`config.mk`:
```
export PLATFORM = ihp-sg13g2
export DESIGN_NAME = fixed_square
export DESIGN_NICKNAME = d
export VERILOG_FILES = /design/src/rtl/fixed_square.sv
export SDC_FILE = /design/constraint.sdc
export NUM_CORES = 1
export LEC_CHECK = 0
export BUFFER_PORTS_ARGS = -buffer_cell sg13g2_buf_4
export CAP_MARGIN = 20
export CORE_UTILIZATION = 45
export CTS_BUF_LIST = sg13g2_buf_8
export DETAILED_ROUTE_END_ITERATION = 8
export GPL_TIMING_DRIVEN = 0
export MAX_ROUTING_LAYER = Metal4
export PLACE_DENSITY = 0.75
export SLEW_MARGIN = 20
export SYNTH_ARGS = -nofsm -noshare
export SYNTH_HDL_FRONTEND = slang
export SYNTH_SLANG_ARGS = --single-unit
```
`constraint.sdc`:
```
create_clock -name clk -period 3.9 [get_ports clk]
set_clock_uncertainty 0.2 [all_clocks]
set_input_delay 0 -clock clk [delete_from_list [all_inputs] [get_ports clk]]
set_output_delay 0 -clock clk [all_outputs]
set_load 0.01 [all_outputs]
```
`src/rtl/fixed_square.sv`:
```
// Sequential shift-and-add squarer: 8.4 unsigned operand in, exact 16.8 square out,
// zero-extended to OUT_W bits. One partial product per clock, IN_W clocks per result.
module fixed_square #(
   parameter int IN_W  = 12,
   parameter int OUT_W = 32
) (
   input  logic             clk,
   input  logic             rst,
   input  logic             en,
   input  logic             start,
   input  logic [IN_W-1:0]  in_data,
   output logic             busy,
   output logic             out_valid,
   output logic [OUT_W-1:0] out_data
);

   localparam int ACC_W = 2 * IN_W;
   localparam int CNT_W = $clog2(IN_W);
   localparam logic [CNT_W-1:0] LAST_CNT = CNT_W'(IN_W - 1);

   typedef enum logic {
      IDLE,
      CALC
   } state_t;

   state_t           state;
   logic [IN_W-1:0]  op;
   logic [ACC_W-1:0] acc;
   logic [CNT_W-1:0] cnt;

   logic [ACC_W-1:0] addend;
   logic [ACC_W-1:0] acc_next;

   // NOTE: every signal written in always_comb gets a default first so no latch can be inferred.
   always_comb begin
      addend   = {{IN_W{1'b0}}, op} << cnt;
      acc_next = acc;
      if (op[cnt]) begin
         acc_next = acc + addend;
      end
   end

   // NOTE: all state uses non-blocking assignments so every flop samples pre-edge values.
   always_ff @(posedge clk or posedge rst) begin
      if (rst) begin
         state     <= IDLE;
         op        <= '0;
         acc       <= '0;
         cnt       <= '0;
         busy      <= 1'b0;
         out_valid <= 1'b0;
         out_data  <= '0;
      end else if (!en) begin
         // Synchronous clear: same effect as reset, and it wins over start.
         state     <= IDLE;
         op        <= '0;
         acc       <= '0;
         cnt       <= '0;
         busy      <= 1'b0;
         out_valid <= 1'b0;
         out_data  <= '0;
      end else begin
         out_valid <= 1'b0;
         unique case (state)
            IDLE: begin
               if (start) begin
                  op    <= in_data;
                  acc   <= '0;
                  cnt   <= '0;
                  busy  <= 1'b1;
                  state <= CALC;
               end
            end
            CALC: begin
               acc <= acc_next;
               cnt <= cnt + CNT_W'(1);
               if (cnt == LAST_CNT) begin
                  out_data  <= OUT_W'(acc_next);
                  out_valid <= 1'b1;
                  busy      <= 1'b0;
                  state     <= IDLE;
               end
            end
            default: state <= IDLE;
         endcase
      end
   end

endmodule

```
==> impl_metrics.tcl, run 1 <==
set metrics [dict create \
    status "finished, violations left" \
    violations "max-fanout violations" \
    synth_seq_cells 67 \
    final_area_mm2 0.01161 \
    cpPeakStageDelay_ns 0.23 \
    crit_chain "buf_8 > buf_1 > buf_4 > buf_1 > buf_4 > buf_1 > mux4_1 > nor2_1 > nor3_1 > nand2b_1 > a21oi_1 > nand3b_1 > a221oi_1 > nor2_1 > o21ai_1 > and4_1 > nor4_2 > mux2_1 > a21oi_1 > o21ai_1" \
    synth_area_mm2 0.009872 \
    yosysTopAreaCell "dfrbpq_1" \
    postCtsHoldBufs 15 \
    worst_path_max_delay_cell "a221oi_1" \
    metal2_length_um 12070 \
    path_buf_inv 6 \
    hold_class "reg2reg" \
    fmax_ghz 0.2832 \
    hold_viol 0 \
    ys_seq_area_share_pct 33.25 \
    grt_pass1_vias 5511 \
    htreeDepth 4 \
    overflow 0 \
    wl_um 23440 \
    vdd_drop_max_v 0.003588 \
    drv_slew 0 \
    yosys.area.top_type_share_pct 33.25 \
    drive_gt1_share_pct 10.22 \
    fill_cells 1208 \
    fin_cells 861 \
    wl_metal4_um 1073 \
    cts_tree "built" \
    clk_path_buf_depth 2 \
    grt_start_max_net_pins 17 \
    place_area_mm2 0.01090 \
    p_per_area_mw_per_mm2 144.3 \
    clock_latency_ns 0.23 \
    tns_ns 0 \
    drtPass1Iterations 5 \
    drc_errors 0 \
    endpoint_kind "flip-flop" \
    ys.flop_type "dfrbpq_1" \
    root_buffer "buf_8" \
    die_y_um 183.1 \
    p_leak_uw 0.6681 \
    slew_headroom_pct 83.99 \
    grt_pass1_wl_um 37250 \
    drtIter0Drc 387 \
    vias 5583 \
    required_ns 3.79 \
    crit_family "buffers and inverters" \
    dr_wl_metal3_um 10290 \
    critical_path.max_fanout 8 \
    postCtsResizedCells 0 \
    die_width_um 183.1 \
    area_growth_pct 17.63 \
    io_buffers 41 \
    avgSynthCellArea_um2 13.79 \
    antenna_left 0 \
    cpMostUsedCell "buf_1" \
    nWellTaps 0 \
    gp_congestion 0.6269 \
    start_util_pct 46.49 \
    clk_pin_slew_worst_paths_ns 0.03 \
    n_antenna_cell 0 \
    coreArea_mm2 0.02124 \
    ios 50 \
    tightest_slew_ns 0.4015 \
    wl_per_cell_um 27.22 \
    setup_viol 0 \
    placed_cells 816 \
    yosysMostFrequentCell "nand2_1" \
    cp.arrival_ns 3.42 \
    max_cap_viol_count 0 \
    fin_nets 866 \
    grt_usage_pct 13.45 \
    ys_top_cells_by_count "92 x nand2_1, 71 x o21ai_1, 67 x dfrbpq_1, 61 x a21oi_1, 58 x buf_1" \
    fin_crit_ns 3.531 \
    numCtsBuffers 17 \
    antenna_found_initial 0 \
    post_cts.repair.setup_buffers 0 \
    synth_cells 716 \
    synthTopCellsByArea "dfrbpq_1 33%, nand2_1 6.8%, o21ai_1 6.5%, a21oi_1 5.6%, mux4_1 4.6%" \
    rows 38 \
    routed_via_density 6.484 \
    synth_cell_type_count 35 \
    finalCritPeriodShare_pct 90.54 \
    rsz0062_at_grt "no" \
    ys.warnings.count 1 \
    dpl.hpwl_um 18100 \
    crit_type "reg2reg" \
    drv_fanout 1 \
    dieArea_mm2 0.03353 \
    worst_setup_path_start_kind "flip-flop" \
    clock-sinks 67 \
]
worst min-delay path, stage by stage, from the launching register on:
cell and delay [ns]:
dfrbpq_1 0.18, nand2_1 0.04, a21oi_1 0.05
flip-flops by register name, summed over array words and instances (netlist names):
signal / count
acc: 24
state: 1
busy: 1
out_valid: 1
cnt: 4
out_data: 24
op: 12
layout by cell type (no fill, tap or decap), types with 8 or more instances in the layout:
master	count
dlygate4sd3_1	15
o21ai_1	71
nor2_1	55
nor2b_1	12
and2_1	22
inv_1	41
tielo	8
buf_4	50
nor3_1	20
a21o_1	15
buf_1	110
a22oi_1	9
nand2_1	92
buf_8	21
nand2b_1	29
a221oi_1	14
mux4_1	12
nand3_1	29
mux2_1	22
nand3b_1	10
xor2_1	11
a21oi_1	61
dfrbpq_1	67
xnor2_1	21
routing by layer:
| layer | vias up | share of wire (%) | global-route usage, % |
|---|---|---|---|
| Metal1 | 2797 | - | - |
| Metal2 | 2614 | 52 | 24.67 |
| Metal3 | 172 | 44 | 15.01 |
| Metal4 | 0 | 4.6 | 0.2004 |
| Metal5 | - | 0 | - |
power breakdown:
part / internal, µW / switching (µW)
logic: 82.8 / 98.2
registers: 941 / 4.38
clock network: 327 / 220
total: 1350 / 323
stage by stage:
step / hold WS, ns / util, % / power (µW) / worst slack (ns)
after floorplan: -0.09424 / - / 1070 / 1.367
after global placement: -0.02490 / 49.53 / 1113 / 0.9963
after detailed placement: -0.02909 / 51.31 / 1123 / 0.4352
after CTS: 0.09510 / 54.68 / 1680 / 0.4146
after global routing: 0.1029 / 54.68 / 1728 / 0.1223
final: 0.1007 / 54.68 / 1675 / 0.3689
cell families (layout without fill, tap and decap cells):
group	count (synthesis)	after routing	synth area share, %
AND/OR/NAND/NOR	304	304	27.05
AO/OA/AOI/OAI	172	172	17.40
buffers and inverters	105	243	8.638
flip-flops	67	67	33.25
multiplexers	35	35	8.877
XOR/XNOR	32	32	4.705
other	1	8	0.07352
final cells by class:
| cell class | count | area (µm²) | share of cell area (%) |
|---|---|---|---|
| multi-input combinational | 543 | 5730 | 49.34 |
| sequential | 67 | 3282 | 28.27 |
| timing repair buffer | 108 | 1217 | 10.48 |
| buffer | 77 | 700.4 | 6.031 |
| clock buffer | 17 | 401.0 | 3.453 |
| inverter | 28 | 152.4 | 1.312 |
| clock inverter | 13 | 70.76 | 0.6094 |
| tie | 8 | 58.06 | 0.5000 |
final timing paths:
check	from	endpoint	slack (ns)	depth (start not counted)
max reg2reg	cnt[1]$_DFFE_PP0P_	acc[18]$_DFFE_PP0P_	0.37	20
max	cnt[1]$_DFFE_PP0P_	acc[18]$_DFFE_PP0P_	0.37	20
min	out_data[23]$_DFFE_PP0P_	out_data[23]$_DFFE_PP0P_	0.10	2
max in group asynchronous	rst	acc[16]$_DFFE_PP0P_	2.28	7
min in group asynchronous	rst	out_data[8]$_DFFE_PP0P_	0.35	4
min reg2reg	out_data[23]$_DFFE_PP0P_	out_data[23]$_DFFE_PP0P_	0.10	2
(Power assumes the default switching activity.)
==> inputs of run 2 (changes only) <==
--- a/config.mk
+++ b/config.mk
@@ -12,7 +12,7 @@
 export DETAILED_ROUTE_END_ITERATION = 8
 export GPL_TIMING_DRIVEN = 0
 export MAX_ROUTING_LAYER = Metal4
-export PLACE_DENSITY = 0.75
+export PLACE_DENSITY_LB_ADDON = 0.15
 export SLEW_MARGIN = 20
 export SYNTH_ARGS = -nofsm -noshare
 export SYNTH_HDL_FRONTEND = slang
==> impl_metrics.tcl, run 2 (synthesized netlist as in run 1, its figures left out) <==
set metrics [dict create \
    wl_um 23570 \
    path_buf_inv 6 \
    place_area_mm2 0.01090 \
    vdd_drop_max_v 0.002267 \
    vias 5559 \
    seq_area_mm2 0.003282 \
    rsz0062_at_grt "no" \
    rows 38 \
    clk_pin_slew_worst_paths_ns 0.03 \
    rrSetupSlack_ns 0.33 \
    drive_gt1_share_pct 10.21 \
    wl_per_cell_um 27.34 \
    numCtsBuffers 17 \
    p_per_area_mw_per_mm2 143.6 \
    r2r-start "cnt[1]$_DFFE_PP0P_" \
    final_cell_mix "112 x buf_1, 92 x nand2_1, 71 x o21ai_1, 67 x dfrbpq_1, 61 x a21oi_1" \
    die_y_um 183.1 \
    final_area_mm2 0.01161 \
    fin_nets 867 \
    crit_path_start "cnt[1]$_DFFE_PP0P_" \
    cpPeakStageDelay_ns 0.23 \
    clock-sinks 67 \
    slew_headroom_pct 85.32 \
    nWellTaps 0 \
    finalCritPeriodShare_pct 91.50 \
    max_cap_viol_count 0 \
    cpMostUsedCell "buf_1" \
    cts_tree "built" \
    multi_input_area_mm2 0.005730 \
    whs_ns 0.1029 \
    critical_path.max_fanout 8 \
    endpoint_kind "flip-flop" \
    worst_setup_path_start_kind "flip-flop" \
    antenna_found_initial 0 \
    setup_viol 0 \
    cp.arrival_ns 3.48 \
    antenna_left 0 \
    gp_congestion 0.6054 \
    tightest_slew_ns 0.3681 \
    status "finished, violations left" \
    crit_family "buffers and inverters" \
    clk_path_buf_depth 2 \
    ios 50 \
    n_antenna_cell 0 \
    violations "max-fanout violations" \
    drv_fanout 1 \
    hold_class "in2async" \
    grt_pass1_vias 5506 \
    overflow 0 \
    crit_type "reg2reg" \
    clock_latency_ns 0.24 \
    placed_cells 816 \
    drc_errors 0 \
    htreeDepth 4 \
    fin_cells 862 \
    area_growth_pct 17.61 \
    hold_viol 0 \
    die_width_um 183.1 \
    grt_start_max_net_pins 17 \
    cp.depth 20 \
    rr_endpoint "out_data[18]$_DFFE_PP0P_" \
    drtIter0Drc 383 \
    postCtsResizedCells 0 \
    tns_ns 0 \
    drv_slew 0 \
    p_leak_uw 0.6600 \
    crit_chain "buf_8 > buf_1 > buf_4 > buf_1 > buf_4 > buf_1 > mux4_1 > nor2_1 > nor3_1 > nand2b_1 > a21oi_1 > nand3b_1 > a221oi_1 > nor2_1 > o21ai_1 > and4_1 > nor4_2 > mux2_1 > xnor2_1 > a21oi_2" \
    layout_commonest_cell "buf_1" \
    top_regs "acc: 24 flops, out_data: 24 flops, op: 12 flops" \
    drtPass1Iterations 5 \
    dieArea_mm2 0.03353 \
    worst_path_max_delay_cell "a221oi_1" \
    r2r_cells 20 \
    dpl.hpwl_um 18570 \
    routed_via_density 6.449 \
    grt_pass1_wl_um 37600 \
    required_ns 3.81 \
    fmax_ghz 0.2802 \
    grt_usage_pct 13.46 \
    start_util_pct 46.49 \
    io_buffers 41 \
    fill_cells 1227 \
    fin_crit_ns 3.568 \
    root_buffer "buf_8" \
    coreArea_mm2 0.02124 \
]
run 2: changes by cell type in the layout (fill, tap and decap cells not counted), sizes merged:
cell,previous run,this run
dlygate4sd3,15,14
buf,187,189
run 2: final cells by class:
cell class / instances / area share [%]
multi-input combinational: 543 / 49.35
clock buffer: 17 / 3.454
inverter: 28 / 1.313
timing repair buffer: 109 / 10.47
clock inverter: 13 / 0.6095
buffer: 77 / 6.032
tie: 8 / 0.5001
sequential: 67 / 28.27
run 2: worst max path at each step:
stage,endpoint
2_1_floorplan,out_data[18]$_DFFE_PP0P_
3_3_place_gp,out_data[18]$_DFFE_PP0P_
3_5_place_dp,out_data[18]$_DFFE_PP0P_
4_1_cts,out_data[18]$_DFFE_PP0P_
5_1_grt,out_data[18]$_DFFE_PP0P_
6_report,out_data[18]$_DFFE_PP0P_
run 2: per-stage QoR:
stage | utilization, % | total power [µW] | worst slack (ns)
after floorplan | - | 1070 | 1.367
after global placement | 49.53 | 1113 | 0.9297
after detailed placement | 51.31 | 1124 | 0.3842
after CTS | 54.61 | 1673 | 0.3558
after global routing | 54.67 | 1722 | 0.01640
final | 54.67 | 1667 | 0.3315
run 2: where the power goes:
group	total (µW)	switching, µW	internal (µW)
combinational	181	99.1	82.2
sequential	946	4.08	942
clock	540	213	327
run 2: per-layer routing:
layer	vias up	routed length, µm	GRT usage, %	part of all wire [%]
Metal3	176	10400	15.16	44
Metal5	-	0	-	0
Metal1	2803	-	-	-
Metal2	2580	12310	24.59	52
Metal4	0	862	0.1202	3.7
run 2: worst reg2reg max path, stage delays in order (launching register included):
cell      delay (ns)
dfrbpq_1        0.19
buf_8           0.07
buf_1           0.20
buf_4           0.18
buf_1           0.20
buf_4           0.17
buf_1           0.19
mux4_1          0.20
nor2_1          0.07
nor3_1          0.08
nand2b_1        0.13
a21oi_1         0.17
nand3b_1        0.12
a221oi_1        0.23
nor2_1          0.15
o21ai_1         0.22
and4_1          0.22
nor4_2          0.05
mux2_1          0.18
xnor2_1         0.14
a21oi_2         0.08
run 2: timing repair:
action                                  CTS  global route
hold buffers                             14             0
endpoints found under the hold margin    17             0
setup buffers                             0             2
endpoints found under the setup margin    0             1
